The PDK used here is ASAP7 with modified .lib files: the timing, capacitance and power values were changed, while the .lef, .gds and wire RC files are unchanged. All results below are for the modified .lib, and differ from what the original PDK gives.

--- config.mk ---
export PLATFORM = asap7
export DESIGN_NAME = alu_ctrl_stage
export DESIGN_NICKNAME = d
export VERILOG_FILES = /design/src/rtl/alu_ctrl_stage.sv
export SDC_FILE = /design/constraint.sdc
export NUM_CORES = 1
export LEC_CHECK = 0
export ABC_AREA = 1
export BC_NLDM_LIB_FILES = /design/modified/asap7sc7p5t_AO_RVT_FF_nldm_211120.lib /design/modified/asap7sc7p5t_INVBUF_RVT_FF_nldm_220122.lib /design/modified/asap7sc7p5t_OA_RVT_FF_nldm_211120.lib /design/modified/asap7sc7p5t_SIMPLE_RVT_FF_nldm_211120.lib /design/modified/asap7sc7p5t_SEQ_RVT_FF_nldm_220123.lib
export BUFFER_PORTS_ARGS = -buffer_cell BUFx2_ASAP7_75t_R
export CORE_MARGIN = 1.2
export CORE_UTILIZATION = 40
export CORNER = BC
export CTS_CLUSTER_DIAMETER = 15
export CTS_CLUSTER_SIZE = 12
export DETAILED_ROUTE_END_ITERATION = 6
export SLEW_MARGIN = 20
export SYNTH_ARGS = -nofsm -noshare
export SYNTH_HDL_FRONTEND = slang
export SYNTH_SLANG_ARGS = --single-unit
--- constraint.sdc ---
# times in ps, capacitances in fF
create_clock -name clk -period 550 [get_ports clk]
set_clock_uncertainty 5 [all_clocks]
set_input_delay 27.5 -clock clk [delete_from_list [all_inputs] [get_ports clk]]
set_output_delay 27.5 -clock clk [all_outputs]
set_load 1 [all_outputs]
--- src/rtl/alu_ctrl_stage.sv ---
// ALU control stage between decode and execute: decodes the ALU class and instruction
// fields into ALU/branch/memory/MDU controls, held in a one-entry valid/ready register.
module alu_ctrl_stage #(
    parameter int ALU_OP_W = 4,
    parameter bit M_EXT    = 1'b1,
    parameter int MDU_LAT  = 4,
    parameter int CNT_W    = 8
) (
    input  logic                clk,
    input  logic                rst_n,
    input  logic                flush,
    input  logic                in_valid,
    output logic                in_ready,
    input  logic [2:0]          alu_ctrl_op,
    input  logic [4:0]          instr_f,
    output logic                out_valid,
    input  logic                out_ready,
    output logic [ALU_OP_W-1:0] alu_op,
    output logic                br_valid,
    output logic [2:0]          br_fn,
    output logic                mem_valid,
    output logic                mem_we,
    output logic [2:0]          mem_fn,
    output logic                mdu_valid,
    output logic [2:0]          mdu_fn
);

    localparam logic [2:0] CLS_B    = 3'd1;
    localparam logic [2:0] CLS_I    = 3'd2;
    localparam logic [2:0] CLS_J    = 3'd3;
    localparam logic [2:0] CLS_JALR = 3'd4;
    localparam logic [2:0] CLS_R    = 3'd5;
    localparam logic [2:0] CLS_S    = 3'd6;
    localparam logic [2:0] CLS_LOAD = 3'd7;

    localparam logic [CNT_W-1:0] CNT_LOAD = CNT_W'(MDU_LAT - 1);

    typedef enum logic [1:0] {S_EMPTY, S_BUSY, S_FULL} state_t;

    typedef struct packed {
        logic [3:0] alu;
        logic       br_valid;
        logic [2:0] br_fn;
        logic       mem_valid;
        logic       mem_we;
        logic [2:0] mem_fn;
        logic       mdu_valid;
        logic [2:0] mdu_fn;
    } dec_t;

    state_t           state, state_n;
    dec_t             dec, res;
    logic [CNT_W-1:0] cnt;
    logic             accept;
    logic             b30, b25;
    logic [2:0]       f3;

    assign b30 = instr_f[4];
    assign b25 = instr_f[3];
    assign f3  = instr_f[2:0];

    always_comb begin
        // NOTE: every field gets a default before the case, so no path leaves a latch.
        dec = '0;
        case (alu_ctrl_op)
            CLS_B: begin
                dec.alu      = 4'b1000;
                dec.br_valid = 1'b1;
                dec.br_fn    = f3;
            end
            CLS_I:           dec.alu = (b30 && f3 == 3'b101) ? 4'b1101 : {1'b0, f3};
            CLS_J, CLS_JALR: begin
                dec.br_valid = 1'b1;
                dec.br_fn    = 3'b010;
            end
            CLS_R: begin
                if (M_EXT && b25) begin
                    dec.mdu_valid = 1'b1;
                    dec.mdu_fn    = f3;
                end else begin
                    dec.alu = {b30, f3};
                end
            end
            CLS_S, CLS_LOAD: begin
                dec.mem_valid = 1'b1;
                dec.mem_we    = (alu_ctrl_op == CLS_S);
                dec.mem_fn    = f3;
            end
            default: ;
        endcase
    end

    // Flush discards a same-cycle input even when in_ready is high.
    assign accept = in_valid && in_ready && !flush;

    always_ff @(posedge clk or negedge rst_n) begin
        // NOTE: sequential state uses non-blocking assignments so all registers update together.
        if (!rst_n) state <= S_EMPTY;
        else        state <= state_n;
    end

    always_comb begin
        state_n = state;
        case (state)
            S_EMPTY: if (in_valid) state_n = dec.mdu_valid ? S_BUSY : S_FULL;
            S_BUSY:  if (cnt == '0) state_n = S_FULL;
            S_FULL:  if (out_ready) state_n = in_valid ? (dec.mdu_valid ? S_BUSY : S_FULL) : S_EMPTY;
            default: state_n = S_EMPTY;
        endcase
        if (flush) state_n = S_EMPTY;
    end

    always_comb begin
        in_ready  = (state == S_EMPTY) || (state == S_FULL && out_ready);
        out_valid = (state == S_FULL);
    end

    always_ff @(posedge clk or negedge rst_n) begin
        // NOTE: the result register is reset as well so no stale fields survive a reset.
        if (!rst_n) begin
            res <= '0;
            cnt <= '0;
        end else begin
            if (flush)                            cnt <= '0;
            else if (accept)                      cnt <= dec.mdu_valid ? CNT_LOAD : '0;
            else if (state == S_BUSY && cnt != '0) cnt <= cnt - 1'b1;
            if (accept) res <= dec;
        end
    end

    always_comb begin
        alu_op      = '0;
        alu_op[3:0] = res.alu;
    end

    assign br_valid  = res.br_valid;
    assign br_fn     = res.br_fn;
    assign mem_valid = res.mem_valid;
    assign mem_we    = res.mem_we;
    assign mem_fn    = res.mem_fn;
    assign mdu_valid = res.mdu_valid;
    assign mdu_fn    = res.mdu_fn;

endmodule

--- asap7_excerpts/config.mk ---
# From asap7/config.mk (excerpt)
# The design's config.mk overrides what is set with ?=.
export DONT_USE_CELLS          = *x1p*_ASAP7* *xp*_ASAP7*
export DONT_USE_CELLS          += SDF* ICG*
export MIN_ROUTING_LAYER       ?= M2
export MIN_CLK_ROUTING_LAYER   ?= M4
export MAX_ROUTING_LAYER       ?= M7
--- asap7_excerpts/tech.lef ---
# From asap7/lef/asap7_tech_1x_201209.lef (excerpt)
LAYER M2
  TYPE ROUTING ;
  DIRECTION HORIZONTAL ;
  WIDTH 0.018 ;
  PITCH 0.045 0.036 ;
END M2
LAYER M3
  TYPE ROUTING ;
  DIRECTION VERTICAL ;
  PITCH 0.036 ;
  WIDTH 0.018 ;
END M3
LAYER M4
  TYPE ROUTING ;
  DIRECTION HORIZONTAL ;
  PITCH 0.048 ;
  WIDTH 0.024 ;
END M4
LAYER M5
  TYPE ROUTING ;
  DIRECTION VERTICAL ;
  PITCH 0.048 ;
  WIDTH 0.024 ;
END M5
LAYER M6
  TYPE ROUTING ;
  DIRECTION HORIZONTAL ;
  PITCH 0.064 ;
  WIDTH 0.032 ;
END M6
LAYER M7
  TYPE ROUTING ;
  DIRECTION VERTICAL ;
  PITCH 0.064 ;
  WIDTH 0.032 ;
  TYPE ROUTING ;
  DIRECTION VERTICAL ;
END M7
# From asap7/lef/asap7sc7p5t_28_R_1x_220121a.lef (excerpt)
SITE asap7sc7p5t
  CLASS CORE ;
  SIZE 0.054 BY 0.270 ;
END asap7sc7p5t
--- asap7_excerpts/setRC.tcl ---
# From asap7/setRC.tcl (excerpt)
# kohm/um and fF/um, for estimates until the routed wires are extracted.
set_layer_rc -layer M2 -resistance 4.62311E-02 -capacitance 1.84542E-01
set_layer_rc -layer M3 -resistance 3.63251E-02 -capacitance 1.53955E-01
set_layer_rc -layer M4 -resistance 2.03083E-02 -capacitance 1.89434E-01
set_layer_rc -layer M5 -resistance 1.93005E-02 -capacitance 1.71593E-01
set_layer_rc -layer M6 -resistance 1.18619E-02 -capacitance 1.76146E-01
set_layer_rc -layer M7 -resistance 1.25311E-02 -capacitance 1.47030E-01
set_wire_rc -signal -resistance 3.23151E-02 -capacitance 1.73323E-01
set_wire_rc -clock -resistance 5.13971E-02 -capacitance 1.44549E-01
--- asap7_excerpts/modified/cells.lib ---
/* Modified .lib (not the original ASAP7 values) */
/* An excerpt, not the whole library; the values are the modified ones that the flow read. Cells:
   for some kinds of gate, the type with the most total area after synthesis of run 1. It also
   covers part of the worst setup path after layout of run 1. Delay tables are given for some arcs
   of that path, cut to the rows and columns near its slews and loads. Of an arc's conditions, only
   those that set its delay on the path are kept. The other tables are samples, cut to their first
   index points. All files have the units and conditions of the first. Other cells, attributes and
   tables are omitted. */
/* /design/modified/asap7sc7p5t_AO_RVT_FF_nldm_211120.lib (modified) */
library (asap7sc7p5t_AO_RVT_FF_nldm_211120) {
  delay_model : table_lookup;
  capacitive_load_unit (1,ff);
  leakage_power_unit : "1pW";
  time_unit : "1ps";
  voltage_unit : "1V";
  input_threshold_pct_fall : 50;
  input_threshold_pct_rise : 50;
  nom_voltage : 0.77;
  output_threshold_pct_fall : 50;
  output_threshold_pct_rise : 50;
  slew_lower_threshold_pct_fall : 10;
  slew_lower_threshold_pct_rise : 10;
  slew_upper_threshold_pct_fall : 90;
  slew_upper_threshold_pct_rise : 90;
  lu_table_template (delay_template_7x7_x1) {
    variable_1 : input_net_transition;
    variable_2 : total_output_net_capacitance;
  }
  power_lut_template (power_template_7x7_x1) {
    variable_1 : input_transition_time;
    variable_2 : total_output_net_capacitance;
  }
  cell (AO21x1_ASAP7_75t_R) {
    area : 0.08748;
    pin (Y) {
      direction : output;
      function : "(A1 * A2) + (B)";
      timing () {
        related_pin : "A2";
        timing_sense : positive_unate;
        timing_type : combinational;
        cell_fall (delay_template_7x7_x1) {
          index_1 ("10, 20");
          index_2 ("5.76, 11.52, 23.04");
          values ( \
            "25.7862, 38.2387, 62.9891", \
            "28.2606, 40.7324, 65.4827" \
          );
        }
      }
    }
    pin (A1) {
      direction : input;
      capacitance : 0.861811;
    }
    pin (A2) {
      direction : input;
      capacitance : 0.8815;
    }
    pin (B) {
      direction : input;
      capacitance : 0.881904;
    }
  }
  cell (AO22x2_ASAP7_75t_R) {
    area : 0.1458;
    leakage_power () {
      value : 107.263;
    }
    pin (Y) {
      direction : output;
      function : "(A1 * A2) + (B1 * B2)";
      timing () {
        related_pin : "B1";
        timing_sense : positive_unate;
        timing_type : combinational;
        when : "(!A1 * A2 * B2)";
        cell_rise (delay_template_7x7_x1) {
          index_1 ("10, 20");
          index_2 ("1.44, 2.88");
          values ( \
            "15.5502, 18.0089", \
            "17.2031, 19.6692" \
          );
        }
      }
      internal_power () {
        related_pin : "B2";
        when : "(!A1 * !A2 * B1)";
        rise_power (power_template_7x7_x1) {
          index_1 ("5, 10");
          index_2 ("1.44, 2.88");
          values ( \
            "0.214311, 0.223548", \
            "0.207532, 0.216227" \
          );
        }
      }
    }
    pin (A1) {
      direction : input;
      capacitance : 0.796059;
    }
    pin (A2) {
      direction : input;
      capacitance : 0.865196;
    }
    pin (B1) {
      direction : input;
      capacitance : 0.84704;
    }
    pin (B2) {
      direction : input;
      capacitance : 0.901785;
    }
  }
}
/* /design/modified/asap7sc7p5t_INVBUF_RVT_FF_nldm_220122.lib (modified) */
library (asap7sc7p5t_INVBUF_RVT_FF_nldm_211120) {
  lu_table_template (delay_template_7x7_x1) {
    variable_1 : input_net_transition;
    variable_2 : total_output_net_capacitance;
  }
  power_lut_template (power_template_7x7_x1) {
    variable_1 : input_transition_time;
    variable_2 : total_output_net_capacitance;
  }
  cell (BUFx6f_ASAP7_75t_R) {
    area : 0.1458;
    leakage_power () {
      value : 224.4;
    }
    pin (Y) {
      direction : output;
      function : "A";
      timing () {
        related_pin : "A";
        timing_sense : positive_unate;
        timing_type : combinational;
        cell_rise (delay_template_7x7_x1) {
          index_1 ("5, 10, 20");
          index_2 ("2.88, 5.76");
          values ( \
            "12.5212, 14.4237", \
            "14.2858, 16.1787", \
            "17.1252, 19.0401" \
          );
        }
      }
    }
    pin (A) {
      direction : input;
      capacitance : 1.98641;
    }
  }
  cell (INVx1_ASAP7_75t_R) {
    area : 0.04374;
    leakage_power () {
      value : 36.5301;
    }
    pin (Y) {
      direction : output;
      function : "!A";
      internal_power () {
        related_pin : "A";
        rise_power (power_template_7x7_x1) {
          index_1 ("5, 10");
          index_2 ("0.72, 1.44, 2.88");
          values ( \
            "0.0905461, 0.0932541, 0.0954761", \
            "0.0871804, 0.0888102, 0.0904597" \
          );
        }
      }
    }
    pin (A) {
      direction : input;
      capacitance : 0.868319;
    }
  }
  cell (INVx4_ASAP7_75t_R) {
    area : 0.08748;
    pin (Y) {
      direction : output;
      function : "!A";
      timing () {
        related_pin : "A";
        timing_sense : negative_unate;
        timing_type : combinational;
        cell_rise (delay_template_7x7_x1) {
          index_1 ("40, 80, 160, 320");
          index_2 ("5.76, 11.52");
          values ( \
            "18.1996, 25.7194", \
            "24.5146, 34.4944", \
            "33.309, 46.8021", \
            "46.3938, 64.0251" \
          );
        }
      }
    }
    pin (A) {
      direction : input;
      capacitance : 3.29349;
    }
  }
}
/* /design/modified/asap7sc7p5t_OA_RVT_FF_nldm_211120.lib (modified) */
library (asap7sc7p5t_OA_RVT_FF_nldm_211120) {
  lu_table_template (delay_template_7x7_x1) {
    variable_1 : input_net_transition;
    variable_2 : total_output_net_capacitance;
  }
  cell (OAI21x1_ASAP7_75t_R) {
    area : 0.11664;
    leakage_power () {
      value : 65.9337;
    }
    pin (Y) {
      direction : output;
      function : "(!A1 * !A2) + (!B)";
      timing () {
        related_pin : "A1";
        timing_sense : negative_unate;
        timing_type : combinational;
        cell_rise (delay_template_7x7_x1) {
          index_1 ("5, 10");
          index_2 ("0.72, 1.44, 2.88");
          values ( \
            "12.0461, 15.0733, 20.9303", \
            "14.4246, 17.4043, 23.2792" \
          );
        }
      }
    }
    pin (A1) {
      direction : input;
      capacitance : 1.52423;
    }
    pin (A2) {
      direction : input;
      capacitance : 1.32707;
    }
    pin (B) {
      direction : input;
      capacitance : 1.69603;
    }
  }
}
/* /design/modified/asap7sc7p5t_SIMPLE_RVT_FF_nldm_211120.lib (modified) */
library (asap7sc7p5t_SIMPLE_RVT_FF_nldm_250407) {
  lu_table_template (delay_template_7x7) {
    variable_1 : input_net_transition;
    variable_2 : total_output_net_capacitance;
  }
  cell (AND2x2_ASAP7_75t_R) {
    area : 0.08748;
    cell_leakage_power : 97.7868;
    leakage_power () {
      value : 97.7868;
    }
    pin (Y) {
      direction : output;
      function : "(A * B)";
      timing () {
        related_pin : "B";
        timing_sense : positive_unate;
        timing_type : combinational;
        cell_rise (delay_template_7x7) {
          index_1 ("20, 40, 80");
          index_2 ("1.44, 2.88");
          values ( \
            "21.2884, 24.1374", \
            "25.308, 28.2147", \
            "30.5372, 33.4971" \
          );
        }
      }
    }
    pin (A) {
      direction : input;
      capacitance : 0.769117;
    }
    pin (B) {
      direction : input;
      capacitance : 0.784735;
    }
  }
  cell (NAND2x1_ASAP7_75t_R) {
    area : 0.08748;
    cell_leakage_power : 52.5764;
    leakage_power () {
      value : 52.5764;
    }
    pin (Y) {
      direction : output;
      function : "(!A) + (!B)";
      timing () {
        related_pin : "A";
        timing_sense : negative_unate;
        timing_type : combinational;
        cell_rise (delay_template_7x7) {
          index_1 ("5, 10");
          index_2 ("0.72, 1.44, 2.88");
          values ( \
            "13.5711, 17.0751, 23.8863", \
            "16.4395, 19.9644, 26.8219" \
          );
        }
      }
    }
    pin (A) {
      direction : input;
      capacitance : 1.21925;
    }
    pin (B) {
      direction : input;
      capacitance : 1.22102;
    }
  }
  cell (NOR2x1_ASAP7_75t_R) {
    area : 0.08748;
    cell_leakage_power : 61.4697;
    leakage_power () {
      value : 61.4697;
    }
    pin (Y) {
      direction : output;
      function : "(!A * !B)";
      timing () {
        related_pin : "A";
        timing_sense : negative_unate;
        timing_type : combinational;
        cell_rise (delay_template_7x7) {
          index_1 ("5, 10");
          index_2 ("0.72, 1.44");
          values ( \
            "7.61952, 9.74092", \
            "8.98815, 11.1773" \
          );
        }
      }
    }
    pin (A) {
      direction : input;
      capacitance : 1.59058;
    }
    pin (B) {
      direction : input;
      capacitance : 1.61212;
    }
  }
  cell (OR2x6_ASAP7_75t_R) {
    area : 0.17496;
    pin (Y) {
      direction : output;
      function : "(A) + (B)";
      timing () {
        related_pin : "A";
        timing_sense : positive_unate;
        timing_type : combinational;
        cell_fall (delay_template_7x7) {
          index_1 ("40, 80");
          index_2 ("2.88, 5.76");
          values ( \
            "26.316, 28.2509", \
            "33.1975, 35.2099" \
          );
        }
      }
    }
    pin (A) {
      direction : input;
      capacitance : 1.10183;
    }
    pin (B) {
      direction : input;
      capacitance : 1.09713;
    }
  }
  cell (OR4x1_ASAP7_75t_R) {
    area : 0.10206;
    cell_leakage_power : 71.7046;
    leakage_power () {
      value : 71.7046;
    }
    pin (Y) {
      direction : output;
      function : "(A) + (B) + (C) + (D)";
    }
    pin (A) {
      direction : input;
      capacitance : 0.650361;
    }
    pin (B) {
      direction : input;
      capacitance : 0.607509;
    }
    pin (C) {
      direction : input;
      capacitance : 0.606211;
    }
    pin (D) {
      direction : input;
      capacitance : 0.624139;
    }
  }
  cell (TIEHIx1_ASAP7_75t_R) {
    area : 0.04374;
    cell_leakage_power : 0.665931;
    leakage_power () {
      value : 0.665931;
    }
    pin (H) {
      direction : output;
      function : "1";
    }
  }
  cell (XOR2x2_ASAP7_75t_R) {
    area : 0.16038;
    cell_leakage_power : 127.753;
    leakage_power () {
      value : 127.753;
    }
    pin (Y) {
      direction : output;
      function : "(A * !B) + (!A * B)";
      timing () {
        related_pin : "A";
        timing_sense : non_unate;
        timing_type : combinational;
        cell_rise (delay_template_7x7) {
          index_1 ("5, 10");
          index_2 ("1.44, 2.88, 5.76");
          values ( \
            "25.5833, 28.4465, 33.3205", \
            "27.2084, 30.0762, 34.9492" \
          );
        }
      }
    }
    pin (A) {
      direction : input;
      capacitance : 1.44395;
    }
    pin (B) {
      direction : input;
      capacitance : 1.56852;
    }
  }
}
/* /design/modified/asap7sc7p5t_SEQ_RVT_FF_nldm_220123.lib (modified) */
library (asap7sc7p5t_SEQ_RVT_FF_nldm_220123) {
  lu_table_template (delay_template_7x7) {
    variable_1 : input_net_transition;
    variable_2 : total_output_net_capacitance;
  }
  power_lut_template (passive_power_template_7x1) {
    variable_1 : input_transition_time;
  }
  cell (DFFASRHQNx1_ASAP7_75t_R) {
    area : 0.37908;
    leakage_power () {
      value : 242.152;
    }
    pin (QN) {
      direction : output;
      function : "IQN";
      timing () {
        related_pin : "CLK";
        timing_sense : non_unate;
        timing_type : rising_edge;
        cell_fall (delay_template_7x7) {
          index_1 ("40, 80");
          index_2 ("5.76, 11.52");
          values ( \
            "62.9291, 78.0049", \
            "68.2713, 83.3632" \
          );
        }
      }
    }
    pin (CLK) {
      direction : input;
      capacitance : 0.598751;
      internal_power () {
        when : "(!D * !RESETN * !SETN * !QN)";
        rise_power (passive_power_template_7x1) {
          index_1 ("5, 10, 20");
          values ( \
            "0.28098, 0.276914, 0.272976" \
          );
        }
      }
    }
    pin (D) {
      direction : input;
      capacitance : 0.741881;
    }
    pin (RESETN) {
      direction : input;
      capacitance : 0.955462;
    }
    pin (SETN) {
      direction : input;
      capacitance : 1.38571;
    }
    ff (IQN,IQNN) {
      clear : "!SETN";
      clocked_on : "CLK";
      next_state : "!D";
      preset : "!RESETN";
    }
  }
}
# results with the modified .lib
* The excerpt's cells in the synthesized netlist of run 1
** Instances and area
- DFFASRHQNx1 :: number 27, total area 10.235 um^2
- INVx1 :: number 38, total area 1.662 um^2
- AO22x2 :: number 8, total area 1.166 um^2
- AO21x1 :: number 13, total area 1.137 um^2
- AND2x2 :: number 10, total area 0.875 um^2
- NOR2x1 :: number 6, total area 0.525 um^2
- NAND2x1 :: number 4, total area 0.350 um^2
- OAI21x1 :: number 3, total area 0.350 um^2
- XOR2x2 :: number 2, total area 0.321 um^2
- OR4x1 :: number 3, total area 0.306 um^2
- INVx4 :: number 3, total area 0.262 um^2
- OR2x6 :: number 1, total area 0.175 um^2
- BUFx6f :: number 1, total area 0.146 um^2
- TIEHIx1 :: number 1, total area 0.044 um^2
- other types (16) :: number 50, total area 6.051 um^2
- all cells :: number 170, total area 23.605 um^2

* Worst setup path after layout of run 1, arc by arc
Loads are pin plus wire capacitance. Wire resistance can move a delay away from a plain table lookup.
** Start of the path
- Path kind :: register to register
- Clock arrival at the launching flip-flop :: 47.9 ps
** Arc by arc
- DFFASRHQNx1 :: timing arc CLK to QN, transitions rise to fall, input wire delay 0.0 ps, input transition 46.2 ps, load 9.29 fF, arc delay 72.6 ps, arrival at the output 120.6 ps
- OR2x6 :: timing arc A to Y, transitions fall to fall, input wire delay 0.6 ps, input transition 58.4 ps, load 5.03 fF, arc delay 30.9 ps, arrival at the output 152.0 ps
- AO21x1 :: timing arc A2 to Y, transitions fall to fall, input wire delay 0.2 ps, input transition 11.0 ps, load 15.85 fF, arc delay 46.6 ps, arrival at the output 198.8 ps
- INVx4 :: timing arc A to Y, transitions fall to rise, input wire delay 2.0 ps, input transition 80.2 ps, load 7.36 fF, arc delay 27.1 ps, arrival at the output 227.9 ps
- AND2x2 :: timing arc B to Y, transitions rise to rise, input wire delay 0.6 ps, input transition 34.9 ps, load 1.96 fF, arc delay 25.3 ps, arrival at the output 253.8 ps
- AO22x2 :: timing arc B1 to Y, transitions rise to rise, input wire delay 0.1 ps, input transition 12.6 ps, load 0.85 fF, arc delay 15.0 ps, arrival at the output 268.9 ps
** At the end point
- Arrival time :: 269.0 ps
- Required time :: 585.5 ps
- Setup slack :: 316.5 ps

# results with the modified .lib
==> insert_results.sql, run 1 <==
INSERT INTO impl_metrics (metric_group, metric, value, unit) VALUES
('routing', 'ant_nets', '0', ''),
('sta', 'final-hold-violation-count', '0', ''),
('routing', 'number_of_drc_violations_after_detailed_routing_iteration_0', '15', ''),
('run', 'drv_cap', '0', ''),
('die', 'floorplan.die.height', '10.1', 'um'),
('sta', 'layout_worst_path_cycle_share', '42.4', '%'),
('place', 'place.port_buffers', '31', ''),
('sta', 'report.final.slew_viol_count', '0', ''),
('synth', 'ys.warnings.count', '1', ''),
('clock_tree', 'clock_tree_from_tritoncts', 'built', ''),
('synth', 'synth-seq-area-share', '43.4', '%'),
('routing', 'detail_route.first_pass.iterations', '3', ''),
('clock_tree', 'clkLatencyLatePin', '48', 'ps'),
('clock_tree', 'cts-root-buf', 'BUFx2_ASAP7_75t_R', ''),
('global_route', 'grt_pass1_vias', '1549', ''),
('routing', 'drt-vias-per-instance', '5.46', ''),
('global_route', 'largest_net_degree_at_the_start_of_global_routing', '28', ''),
('power_and_ir_drop', 'power.total', '0.150', 'mW'),
('place', 'gp_congestion', '0.530', ''),
('clock_tree', 'cts.clk_slew.worst_paths', '46', 'ps'),
('sta', 'tightest_slew', '116', 'ps'),
('clock_tree', 'cts_made_buffers', '3', ''),
('synth', 'synth.ff_latch_count', '27', ''),
('synth', 'syn_inst', '170', ''),
('die', 'number_of_placement_rows', '27', ''),
('place', 'dpl.cell_count', '279', ''),
('critical_path', 'crit_arrival', '269', 'ps'),
('routing', 'detail_route.wl_per_cell', '1.47', 'um'),
('cells_and_area', 'area_used_by_multi_input_combinational_logic', '10.9', 'sq um'),
('critical_path', 'required_time_reported_for_the_critical_path_endpoint', '586', 'ps'),
('clock_tree', 'cts-htree-levels', '1', ''),
('global_route', 'first_pass_grt_wire_length', '702', 'um'),
('routing', 'wire_length_on_m4', '27', 'um'),
('power_and_ir_drop', 'power_per_cell_area', '5130', 'mW/mm^2'),
('hold_path', 'min_path_type', 'input port to async pin', ''),
('cells_and_area', 'layout.cells.most_common_list', 'BUFx2_ASAP7_75t_R, INVx1_ASAP7_75t_R, DFFASRHQNx1_ASAP7_75t_R, TIEHIx1_ASAP7_75t_R, AO21x1_ASAP7_75t_R', ''),
('cells_and_area', 'area_growth', '23.7', '%'),
('routing', 'wirelength_m2', '175', 'um'),
('die', 'floorplan.die_area', '102', 'sq um'),
('die', 'die_x', '10.1', 'um'),
('cells_and_area', 'fillCellCount', '332', ''),
('sta', 'final_period_minus_worst_setup_slack', '233', 'ps'),
('routing', 'vias', '1590', ''),
('die', 'coreArea', '55.5', 'sq um'),
('place', 'dpl.hpwl', '335', 'um'),
('routing', 'm3_routed_length', '197', 'um'),
('cells_and_area', 'fin_cells', '291', ''),
('critical_path', 'startpoint_type', 'register', ''),
('clock_tree', 'cts_max_path_buffers', '2', ''),
('cells_and_area', 'nNetsFinal', '251', ''),
('sta', 'final-setup-viol-count', '0', ''),
('cells_and_area', 'antenna_cells_inserted', '0', ''),
('sta', 'max-slew-margin-rel', '63.6', '%'),
('power_and_ir_drop', 'ir_worst_vdd', '0.00140', 'V'),
('critical_path', 'largest_fanout_of_any_net_on_the_critical_path', '7', ''),
('die', 'pin_count', '32', ''),
('routing', 'highest_layer', 'M5', ''),
('synth', 'synth.cell_area', '23.6', 'sq um'),
('die', 'start_util', '42.5', '%'),
('cells_and_area', 'layout.cells.most_common', 'BUFx2_ASAP7_75t_R', ''),
('power_and_ir_drop', 'static-leakage-power', '14.7', 'nW'),
('critical_path', 'critPathCaptureType', 'register', ''),
('global_route', 'grtUsageTotal', '5.40', '%'),
('sta', 'timing.setup.tns', '0', 'ps'),
('synth', 'synth.lib_cells_used.distinct', '30', ''),
('sta', 'setup_repair_after_global_routing_missed_its_margin', 'no', ''),
('cells_and_area', 'register_area', '10.2', 'sq um'),
('cells_and_area', 'post_route_cells_drive_above_1_share', '36.3', '%'),
('routing', 'post-route-drc-count', '0', ''),
('critical_path', 'timing_worst_setup_path_type', 'register to register', ''),
('synth', 'synth_area_per_cell', '0.139', 'sq um'),
('clock_tree', 'cts.sinks', '27', ''),
('sta', 'maxClockFrequency', '4280', 'MHz'),
('global_route', 'overflow', '0', ''),
('clock_tree', 'cts_repair_resize_count', '0', ''),
('routing', 'finalWirelength', '429', 'um'),
('status', 'run_status', 'completed', '');
-- per-layer routing --
metal | global-route usage, % | vias up
M7 | 0 | -
M6 | 0 | 0
M5 | 2.34 | 0
M4 | 1.53 | 28
M3 | 10.2 | 59
M2 | 12.4 | 853
M1 | - | 650
-- metrics by stage --
step           area, sq um  setup slack [ps]  hold slack (ps)  utilization [%]
5_1_grt               29.2               311             1.09             52.6
6_report              29.2               317            0.604             52.6
2_1_floorplan         24.7               349             6.10                -
3_3_place_gp          28.3               323             43.8             51.0
4_1_cts               29.1               316             1.01             52.5
3_5_place_dp          28.3               320             43.9             51.0
-- cell type report --
type                            count  area share (%)
Timing Repair Buffer               39            9.74
Multi-Input combinational cell     95            37.2
Clock inverter                      1           0.300
Clock buffer                        3           0.749
Tie cell                           27            4.04
Inverter                           45            7.54
Tap cell                           54            5.39
Sequential cell                    27            35.0
-- critical path, cell delays in order, from the launching register on --
cell	delay [ps]
DFFASRHQNx1_ASAP7_75t_R	73
OR2x6_ASAP7_75t_R	31
AO21x1_ASAP7_75t_R	47
INVx4_ASAP7_75t_R	27
AND2x2_ASAP7_75t_R	25
AO22x2_ASAP7_75t_R	15
-- cells in the mapped netlist, drive strengths merged --
| cell type | count | area (sq um) |
|---|---|---|
| INV | 45 | 2.20 |
| DFFASRHQN | 27 | 10.2 |
| AND2 | 14 | 1.46 |
| AO21 | 14 | 1.24 |
| AO22 | 14 | 1.95 |
| AND3 | 11 | 1.08 |
| NOR2 | 9 | 0.962 |
| AOI21 | 8 | 0.933 |
| NAND2 | 4 | 0.350 |
| OR2 | 4 | 0.437 |
| OAI21 | 3 | 0.350 |
| OR4 | 3 | 0.306 |
| AO31 | 2 | 0.467 |
| AOI211 | 2 | 0.350 |
| BUF | 2 | 0.262 |
| NOR3 | 2 | 0.321 |
| OR3 | 2 | 0.175 |
| XOR2 | 2 | 0.321 |
| TIEHI | 1 | 0.0437 |
| XNOR2 | 1 | 0.160 |
-- what timing repair did --
action,in CTS,in global routing
hold buffers,7,1
setup buffers,0,0
endpoints found under the hold margin,37,1
setup endpoints to repair,0,0
-- registers in the layout (all words and copies together), names as in the netlist --
register	count
mem_fn	3
cnt	8
br_valid	1
alu_op	4
state	2
mdu_fn	3
br_fn	3
mem_valid	1
mem_we	1
mdu_valid	1
-- final timing paths --
check | cells past startpoint | start | to | slack (ps)
max | 5 | state[1]$_DFFE_PN0P_ | cnt[5]$_DFFE_PN0P_ | 317
min | 2 | rst_n | state[1]$_DFFE_PN0P_ | 0.6
max reg2reg | 5 | state[1]$_DFFE_PN0P_ | cnt[5]$_DFFE_PN0P_ | 317
min reg2reg | 2 | mem_we$_DFFE_PN0P_ | mem_we$_DFFE_PN0P_ | 46
max in group asynchronous | 2 | rst_n | br_fn[0]$_DFFE_PN0P_ | 508
min in group clk | 3 | instr_f[2] | mem_fn[2]$_DFFE_PN0P_ | 3
-- cell families (layout without fill, tap and decap cells) --
logic type | Yosys count | after routing | share of synthesized area, %
AO/OA/AOI/OAI | 43 | 43 | 22.4
XOR/XNOR | 3 | 3 | 2.04
buffers and inverters | 47 | 88 | 10.4
flip-flops | 27 | 27 | 43.4
other | 1 | 27 | 0.185
AND/OR/NAND/NOR | 49 | 49 | 21.6
-- power breakdown --
group	switching (mW)	leakage [nW]	internal (mW)	total (mW)
clock	0.0292	0.185	0.00896	0.0381
sequential	0.00602	3.58	0.0468	0.0528
combinational	0.0350	10.9	0.0239	0.0589
No activity file was read; power rests on OpenSTA's default activity.
==> run 2, diff against run 1 <==
--- a/config.mk
+++ b/config.mk
@@ -5,7 +5,7 @@
 export SDC_FILE = /design/constraint.sdc
 export NUM_CORES = 1
 export LEC_CHECK = 0
-export ABC_AREA = 1
+export ABC_AREA = 0
 export BC_NLDM_LIB_FILES = /design/modified/asap7sc7p5t_AO_RVT_FF_nldm_211120.lib /design/modified/asap7sc7p5t_INVBUF_RVT_FF_nldm_220122.lib /design/modified/asap7sc7p5t_OA_RVT_FF_nldm_211120.lib /design/modified/asap7sc7p5t_SIMPLE_RVT_FF_nldm_211120.lib /design/modified/asap7sc7p5t_SEQ_RVT_FF_nldm_220123.lib
 export BUFFER_PORTS_ARGS = -buffer_cell BUFx2_ASAP7_75t_R
 export CORE_MARGIN = 1.2
==> constraint.sdc (replaced) <==
# times in ps, capacitances in fF
create_clock -name clk -period 190 [get_ports clk]
set_clock_uncertainty 5 [all_clocks]
set_input_delay 9.5 -clock clk [delete_from_list [all_inputs] [get_ports clk]]
set_output_delay 9.5 -clock clk [all_outputs]
set_load 1 [all_outputs]
# results with the modified .lib
==> insert_results.sql, run 2 <==
INSERT INTO impl_metrics (metric_group, metric, value, unit) VALUES
('status', 'run_status', 'finished with violations', ''),
('status', 'failing_checks', 'negative setup slack', ''),
('clock_tree', 'cts_max_path_buffers', '2', ''),
('global_route', 'largest_net_degree_at_the_start_of_global_routing', '28', ''),
('run', 'drv_cap', '0', ''),
('cells_and_area', 'layout.cells.most_common', 'BUFx2_ASAP7_75t_R', ''),
('synth', 'ys.warnings.count', '1', ''),
('critical_path', 'worst-path-buf-inv', '1', ''),
('routing', 'finalWirelength', '444', 'um'),
('cells_and_area', 'antenna_cells_inserted', '0', ''),
('clock_tree', 'clock_tree_from_tritoncts', 'built', ''),
('routing', 'drt-vias-per-instance', '5.75', ''),
('place', 'place.port_buffers', '31', ''),
('sta', 'tightest_slew', '114', 'ps'),
('power_and_ir_drop', 'power.total', '0.363', 'mW'),
('synth', 'postSynth.asyncResetShare', '100', '%'),
('sta', 'final-hold-violation-count', '0', ''),
('cells_and_area', 'final_core_utilization', '58.7', '%'),
('global_route', 'grtUsageTotal', '6.30', '%'),
('global_route', 'first_pass_grt_wire_length', '743', 'um'),
('critical_path', 'timing_worst_setup_path_type', 'register to register', ''),
('routing', 'post-route-drc-count', '0', ''),
('critical_path', 'worst_path_dominant_cell_family', 'compound AO/OA/AOI/OAI gates', ''),
('cells_and_area', 'nNetsFinal', '256', ''),
('routing', 'detail_route.first_pass.iterations', '2', ''),
('sta', 'final-setup-viol-count', '26', ''),
('synth', 'post_synth_main_area_contributors', 'DFFASRHQNx1_ASAP7_75t_R, INVx1_ASAP7_75t_R, AO22x1_ASAP7_75t_R', ''),
('critical_path', 'r2r.worst_path.cells', '4', ''),
('critical_path', 'startpoint_type', 'register', ''),
('power_and_ir_drop', 'static-leakage-power', '15.1', 'nW'),
('critical_path', 'critical-path-slowest-cell', 'OA211x2_ASAP7_75t_R', ''),
('power_and_ir_drop', 'ir_worst_vdd', '0.00321', 'V'),
('synth', 'syn_inst', '142', ''),
('clock_tree', 'cts_made_buffers', '3', ''),
('synth', 'share_of_the_synthesized_area_in_the_top_cell_type', '49.4', '%'),
('clock_tree', 'cts.sinks', '27', ''),
('routing', 'vias', '1691', ''),
('die', 'die_x', '9.60', 'um'),
('critical_path', 'crit_arrival', '238', 'ps'),
('critical_path', 'largest_fanout_of_any_net_on_the_critical_path', '7', ''),
('sta', 'max-slew-margin-rel', '64.4', '%'),
('synth', 'synth_area_per_cell', '0.146', 'sq um'),
('cells_and_area', 'max_flop_register', 'cnt', ''),
('cells_and_area', 'post_route_cells_drive_above_1_share', '43.8', '%'),
('global_route', 'grt_pass1_vias', '1651', ''),
('die', 'start_util', '41.4', '%'),
('die', 'coreArea', '50.0', 'sq um'),
('clock_tree', 'cts-root-buf', 'BUFx2_ASAP7_75t_R', ''),
('cells_and_area', 'area_growth', '41.6', '%'),
('synth', 'most_used_dff_post_synth', 'DFFASRHQNx1_ASAP7_75t_R', ''),
('synth', 'synth_area_leader_cell', 'DFFASRHQNx1_ASAP7_75t_R', ''),
('clock_tree', 'clkLatencyLatePin', '47', 'ps'),
('sta', 'maxClockFrequency', '4750', 'MHz'),
('critical_path', 'critical_path_depth_in_cells', '4', ''),
('critical_path', 'worst_path_largest_cell_delay', '56', 'ps'),
('synth', 'ys_top_cells_by_count', 'INVx1_ASAP7_75t_R, DFFASRHQNx1_ASAP7_75t_R, AND3x1_ASAP7_75t_R', ''),
('place', 'gp_congestion', '0.535', ''),
('routing', 'detail_route.wl_per_cell', '1.51', 'um'),
('critical_path', 'cp_cell_sequence', 'OA211x2 > NOR2x1 > INVx1 > AOI211x1', ''),
('synth', 'synth.most_common_cell', 'INVx1_ASAP7_75t_R', ''),
('place', 'dpl.hpwl', '334', 'um'),
('die', 'floorplan.die_area', '92.1', 'sq um'),
('sta', 'final_period_minus_worst_setup_slack', '210', 'ps'),
('synth', 'synth.cell_area', '20.7', 'sq um'),
('critical_path', 'r2r_start', 'state[1]$_DFFE_PN0P_', ''),
('sta', 'report.final.slew_viol_count', '0', ''),
('sta', 'setup_repair_after_global_routing_missed_its_margin', 'yes', ''),
('hold_path', 'min_path_type', 'input port to async pin', ''),
('die', 'floorplan.die.height', '9.60', 'um'),
('critical_path', 'critPathCaptureType', 'register', ''),
('cells_and_area', 'largest_register_ffs', '8', ''),
('synth', 'synth.ff_latch_count', '27', ''),
('critical_path', 'required_time_reported_for_the_critical_path_endpoint', '218', 'ps'),
('synth', 'synth.lib_cells_used.distinct', '29', ''),
('routing', 'number_of_drc_violations_after_detailed_routing_iteration_0', '36', ''),
('global_route', 'overflow', '0', ''),
('die', 'number_of_placement_rows', '26', ''),
('clock_tree', 'cts-htree-levels', '1', ''),
('power_and_ir_drop', 'power_per_cell_area', '12400', 'mW/mm^2'),
('synth', 'synth-seq-area-share', '49.4', '%'),
('critical_path', 'setup.worst_path.start', 'state[1]$_DFFE_PN0P_', ''),
('die', 'pin_count', '32', ''),
('clock_tree', 'cts.clk_slew.worst_paths', '42', 'ps'),
('cells_and_area', 'layout.cells.most_common_list', 'BUFx2_ASAP7_75t_R, INVx1_ASAP7_75t_R, DFFASRHQNx1_ASAP7_75t_R, TIEHIx1_ASAP7_75t_R, BUFx3_ASAP7_75t_R', ''),
('sta', 'layout_worst_path_cycle_share', '111', '%'),
('routing', 'ant_nets', '0', ''),
('sta', 'post-route-worst-setup-slack', '-20.4', 'ps');
[run 2: cell types whose count changed after synthesis, sizes merged, moves of 5 or more]
cell	change
AND2	-9
AO22	-8
NOR2	-5
AND4	+5
INV	-16
[run 2: metal layers]
| layer | track usage, % | share of wire, % | wire [um] | up-vias |
|---|---|---|---|---|
| M1 | - | - | - | 655 |
| M2 | 12.3 | 35 | 154 | 944 |
| M3 | 14.5 | 54 | 241 | 70 |
| M4 | 1.41 | 6.5 | 29 | 22 |
| M5 | 2.12 | 4.1 | 18 | 0 |
| M6 | 0 | 0 | 0 | 0 |
| M7 | 0 | 0 | 0 | - |
[run 2: timing repair]
action,CTS,global route
hold buffers,21,1
pin swaps,5,1
endpoints found under the setup margin,26,27
setup buffers,2,1
endpoints found under the hold margin,43,1
gates resized for setup,8,2
gates cloned,0,0
[run 2: worst paths after layout]
kind / endpoint / slack [ps]
hold / removal: mem_valid$_DFFE_PN0P_ / 1
hold reg to reg: alu_op[3]$_DFFE_PN0P_ / 35
setup / recovery: cnt[7]$_DFFE_PN0P_ / -20
max in group asynchronous: mdu_fn[2]$_DFFE_PN0P_ / 150
setup reg to reg: cnt[7]$_DFFE_PN0P_ / -20
min in group clk: state[1]$_DFFE_PN0P_ / 2
[run 2: power by group]
| part | leakage [nW] | internal (mW) | switching [mW] |
|---|---|---|---|
| Clock | 0.149 | 0.0245 | 0.0757 |
| Sequential | 3.57 | 0.128 | 0.00944 |
| Combinational | 11.4 | 0.0556 | 0.0693 |
| Total | 15.1 | 0.208 | 0.154 |
[run 2: cell families (layout without fill, tap and decap cells)]
| group | count (synthesis) | in the layout | share of synthesized area [%] |
|---|---|---|---|
| AO/OA/AOI/OAI | 36 | 36 | 19.8 |
| XOR/XNOR | 2 | 2 | 1.55 |
| buffers and inverters | 34 | 108 | 8.93 |
| flip-flops | 27 | 27 | 49.4 |
| other | 1 | 27 | 0.211 |
| AND/OR/NAND/NOR | 42 | 42 | 20.1 |
[run 2: cell type report]
cell class                 count  area, sq um
tap                           52         1.52
sequential                    27         10.2
clock buffer                   3        0.219
fill                         287         20.7
tie                           27         1.18
clock inverter                 1       0.0583
timing repair buffer          75         6.08
inverter                      29         1.30
multi-input combinational     80         8.76
[run 2: stage by stage]
stage / cell area, sq um / worst slack, ps / hold WS, ps / instances / setup TNS [ps]
after floorplan: 21.9 / -36.7 / -11.9 / 168 / -576
after global routing: 29.3 / -27.2 / 1.73 / 294 / -454
after CTS: 29.1 / -19.0 / 0.119 / 292 / -313
final: 29.3 / -20.4 / 1.08 / 294 / -332
after detailed placement: 26.9 / -16.1 / 27.8 / 265 / -212
after global placement: 26.9 / -12.9 / 27.6 / 265 / -172
[run 2: tightest hold or removal path, delay by kind of cell]
family                 cells  cell delay [ps]
buffers and inverters      3               76
==> run 3, diff against run 2 <==
--- a/config.mk
+++ b/config.mk
@@ -14,6 +14,8 @@
 export CTS_CLUSTER_DIAMETER = 15
 export CTS_CLUSTER_SIZE = 12
 export DETAILED_ROUTE_END_ITERATION = 6
+export PLACE_DENSITY = 0.74
+export SKIP_CTS_REPAIR_TIMING = 1
 export SLEW_MARGIN = 20
 export SYNTH_ARGS = -nofsm -noshare
 export SYNTH_HDL_FRONTEND = slang
# results with the modified .lib
==> insert_results.sql, run 3 (same netlist as run 2, synthesis figures left out) <==
INSERT INTO impl_metrics (metric_group, metric, value, unit) VALUES
('sta', 'setup_repair_after_global_routing_missed_its_margin', 'yes', ''),
('routing', 'wire_length_on_m4', '33', 'um'),
('place', 'dpl-instance-area', '26.8', 'sq um'),
('routing', 'number_of_drc_violations_after_detailed_routing_iteration_0', '44', ''),
('sta', 'final_period_minus_worst_setup_slack', '227', 'ps'),
('critical_path', 'r2r.worst_path.cells', '4', ''),
('routing', 'drt-vias-per-instance', '5.64', ''),
('cells_and_area', 'layout.cells.most_common', 'BUFx2_ASAP7_75t_R', ''),
('sta', 'layout_worst_path_cycle_share', '119', '%'),
('status', 'failing_checks', 'negative setup slack', ''),
('critical_path', 'worst_path_largest_cell_delay', '66', 'ps'),
('clock_tree', 'cts_made_buffers', '3', ''),
('global_route', 'grtUsageTotal', '5.59', '%'),
('critical_path', 'timing_worst_setup_path_type', 'register to register', ''),
('sta', 'maxClockFrequency', '4410', 'MHz'),
('critical_path', 'timing.critical_path.mode_cell', 'OA211x2_ASAP7_75t_R', ''),
('status', 'run_status', 'finished with violations', ''),
('critical_path', 'startpoint_type', 'register', ''),
('sta', 'final-hold-violation-count', '0', ''),
('place', 'dpl.hpwl', '318', 'um'),
('clock_tree', 'cts-htree-levels', '1', ''),
('place', 'place.port_buffers', '31', ''),
('place', 'dpl.cell_count', '264', ''),
('die', 'floorplan.die_area', '92.1', 'sq um'),
('cells_and_area', 'final_core_utilization', '58.6', '%'),
('die', 'coreArea', '50.0', 'sq um'),
('sta', 'report.final.slew_viol_count', '0', ''),
('routing', 'ant_nets', '0', ''),
('critical_path', 'critPathCaptureType', 'register', ''),
('cells_and_area', 'largest_register_ffs', '8', ''),
('cells_and_area', 'post_route_cells_drive_above_1_share', '44.4', '%'),
('cells_and_area', 'design_area', '29.3', 'sq um'),
('critical_path', 'cp_cell_sequence', 'OA211x2 > AND2x2 > OA211x2 > AOI21x1', ''),
('power_and_ir_drop', 'ir_worst_vdd', '0.00355', 'V'),
('die', 'floorplan.die.height', '9.60', 'um'),
('cells_and_area', 'fillCellCount', '284', ''),
('critical_path', 'largest_fanout_of_any_net_on_the_critical_path', '4', ''),
('power_and_ir_drop', 'static-leakage-power', '15.0', 'nW'),
('routing', 'detail_route.wl_per_cell', '1.46', 'um'),
('global_route', 'largest_net_degree_at_the_start_of_global_routing', '28', ''),
('die', 'number_of_placement_rows', '26', ''),
('clock_tree', 'cts.clk_slew.worst_paths', '45', 'ps'),
('cells_and_area', 'fin_cells', '295', ''),
('routing', 'm3_routed_length', '218', 'um'),
('critical_path', 'required_time_reported_for_the_critical_path_endpoint', '223', 'ps'),
('routing', 'post-route-drc-count', '0', ''),
('sta', 'max-slew-margin-rel', '64.9', '%'),
('die', 'pin_count', '32', ''),
('routing', 'finalWirelength', '431', 'um'),
('cells_and_area', 'max_flop_register', 'cnt', ''),
('routing', 'wirelength_m2', '165', 'um'),
('sta', 'post-route-worst-setup-slack', '-36.7', 'ps'),
('clock_tree', 'cts.sinks', '27', ''),
('hold_path', 'min_path_type', 'input port to async pin', ''),
('sta', 'tightest_slew', '112', 'ps'),
('cells_and_area', 'layout.cells.most_common_list', 'BUFx2_ASAP7_75t_R, INVx1_ASAP7_75t_R, DFFASRHQNx1_ASAP7_75t_R, TIEHIx1_ASAP7_75t_R, BUFx3_ASAP7_75t_R', ''),
('run', 'drv_cap', '0', ''),
('sta', 'final-setup-viol-count', '27', ''),
('global_route', 'grt_pass1_vias', '1458', ''),
('place', 'gp_congestion', '0.525', ''),
('clock_tree', 'clock_tree_from_tritoncts', 'built', ''),
('critical_path', 'crit_arrival', '260', 'ps'),
('die', 'start_util', '41.4', '%'),
('clock_tree', 'cts-root-buf', 'BUFx2_ASAP7_75t_R', ''),
('die', 'die_x', '9.60', 'um'),
('clock_tree', 'cts_max_path_buffers', '2', ''),
('routing', 'detail_route.first_pass.iterations', '2', ''),
('cells_and_area', 'antenna_cells_inserted', '0', ''),
('power_and_ir_drop', 'power_per_cell_area', '12600', 'mW/mm^2'),
('critical_path', 'critical-path-slowest-cell', 'OA211x2_ASAP7_75t_R', ''),
('global_route', 'overflow', '0', ''),
('routing', 'vias', '1665', ''),
('cells_and_area', 'nNetsFinal', '257', ''),
('global_route', 'first_pass_grt_wire_length', '656', 'um'),
('cells_and_area', 'area_growth', '41.4', '%'),
('clock_tree', 'clkLatencyLatePin', '48', 'ps');
==> run 3: cell count changes in the layout (fill, tap and decap cells not counted), sizes merged <==
| cell | before | now |
|---|---|---|
| BUF | 78 | 79 |
==> run 3: cell type report <==
cell class	instances	area (sq um)	share of cell area [%]
tap	52	1.52	5.17
multi-input combinational	80	8.76	29.9
timing repair buffer	76	6.01	20.5
clock buffer	3	0.219	0.746
tie	27	1.18	4.03
clock inverter	1	0.0875	0.298
inverter	29	1.31	4.48
sequential	27	10.2	34.9
==> run 3: path summary, 6_finish.rpt <==
| kind | start | end | slack, ps |
|---|---|---|---|
| hold reg to reg | alu_op[3]$_DFFE_PN0P_ | alu_op[3]$_DFFE_PN0P_ | 35 |
| setup reg to reg | state[0]$_DFFE_PN0P_ | br_fn[1]$_DFFE_PN0P_ | -37 |
| min in group clk | instr_f[3] | cnt[1]$_DFFE_PN0P_ | 2 |
| hold / removal | rst_n | mem_valid$_DFFE_PN0P_ | 0.2 |
| setup / recovery | state[0]$_DFFE_PN0P_ | br_fn[1]$_DFFE_PN0P_ | -37 |
| max in group asynchronous | rst_n | mdu_fn[0]$_DFFE_PN0P_ | 153 |
==> run 3: worst max-delay path: cells and delay by family (launching register included) <==
family / cells / cell delay [ps]
compound gates: 3 / 124
simple gates: 1 / 30
flops: 1 / 57
==> run 3: power by group <==
group / total, mW / internal, mW / switching, mW
registers: 0.137 / 0.128 / 0.00913
logic: 0.125 / 0.0558 / 0.0693
clock network: 0.107 / 0.0259 / 0.0810
==> run 3: per-layer routing <==
| layer | global-route usage (%) | vias up | share of wire, % |
|---|---|---|---|
| M7 | 0 | - | 0 |
| M6 | 0 | 0 | 0 |
| M1 | - | 657 | - |
| M4 | 1.68 | 18 | 7.7 |
| M2 | 11.9 | 918 | 38 |
| M5 | 2.08 | 0 | 3.2 |
| M3 | 11.5 | 72 | 51 |
==> run 3: stage by stage <==
stage / TNS [ps] / total power [mW] / hold slack, ps / setup WS (ps)
floorplan: -576 / 0.201 / -11.9 / -36.7
global placement: -545 / 0.246 / 27.9 / -29.7
detailed placement: -614 / 0.246 / 27.9 / -32.9
CTS: -798 / 0.352 / -28.4 / -40.4
global route: -838 / 0.386 / 0.577 / -41.4
finish: -687 / 0.369 / 0.231 / -36.7
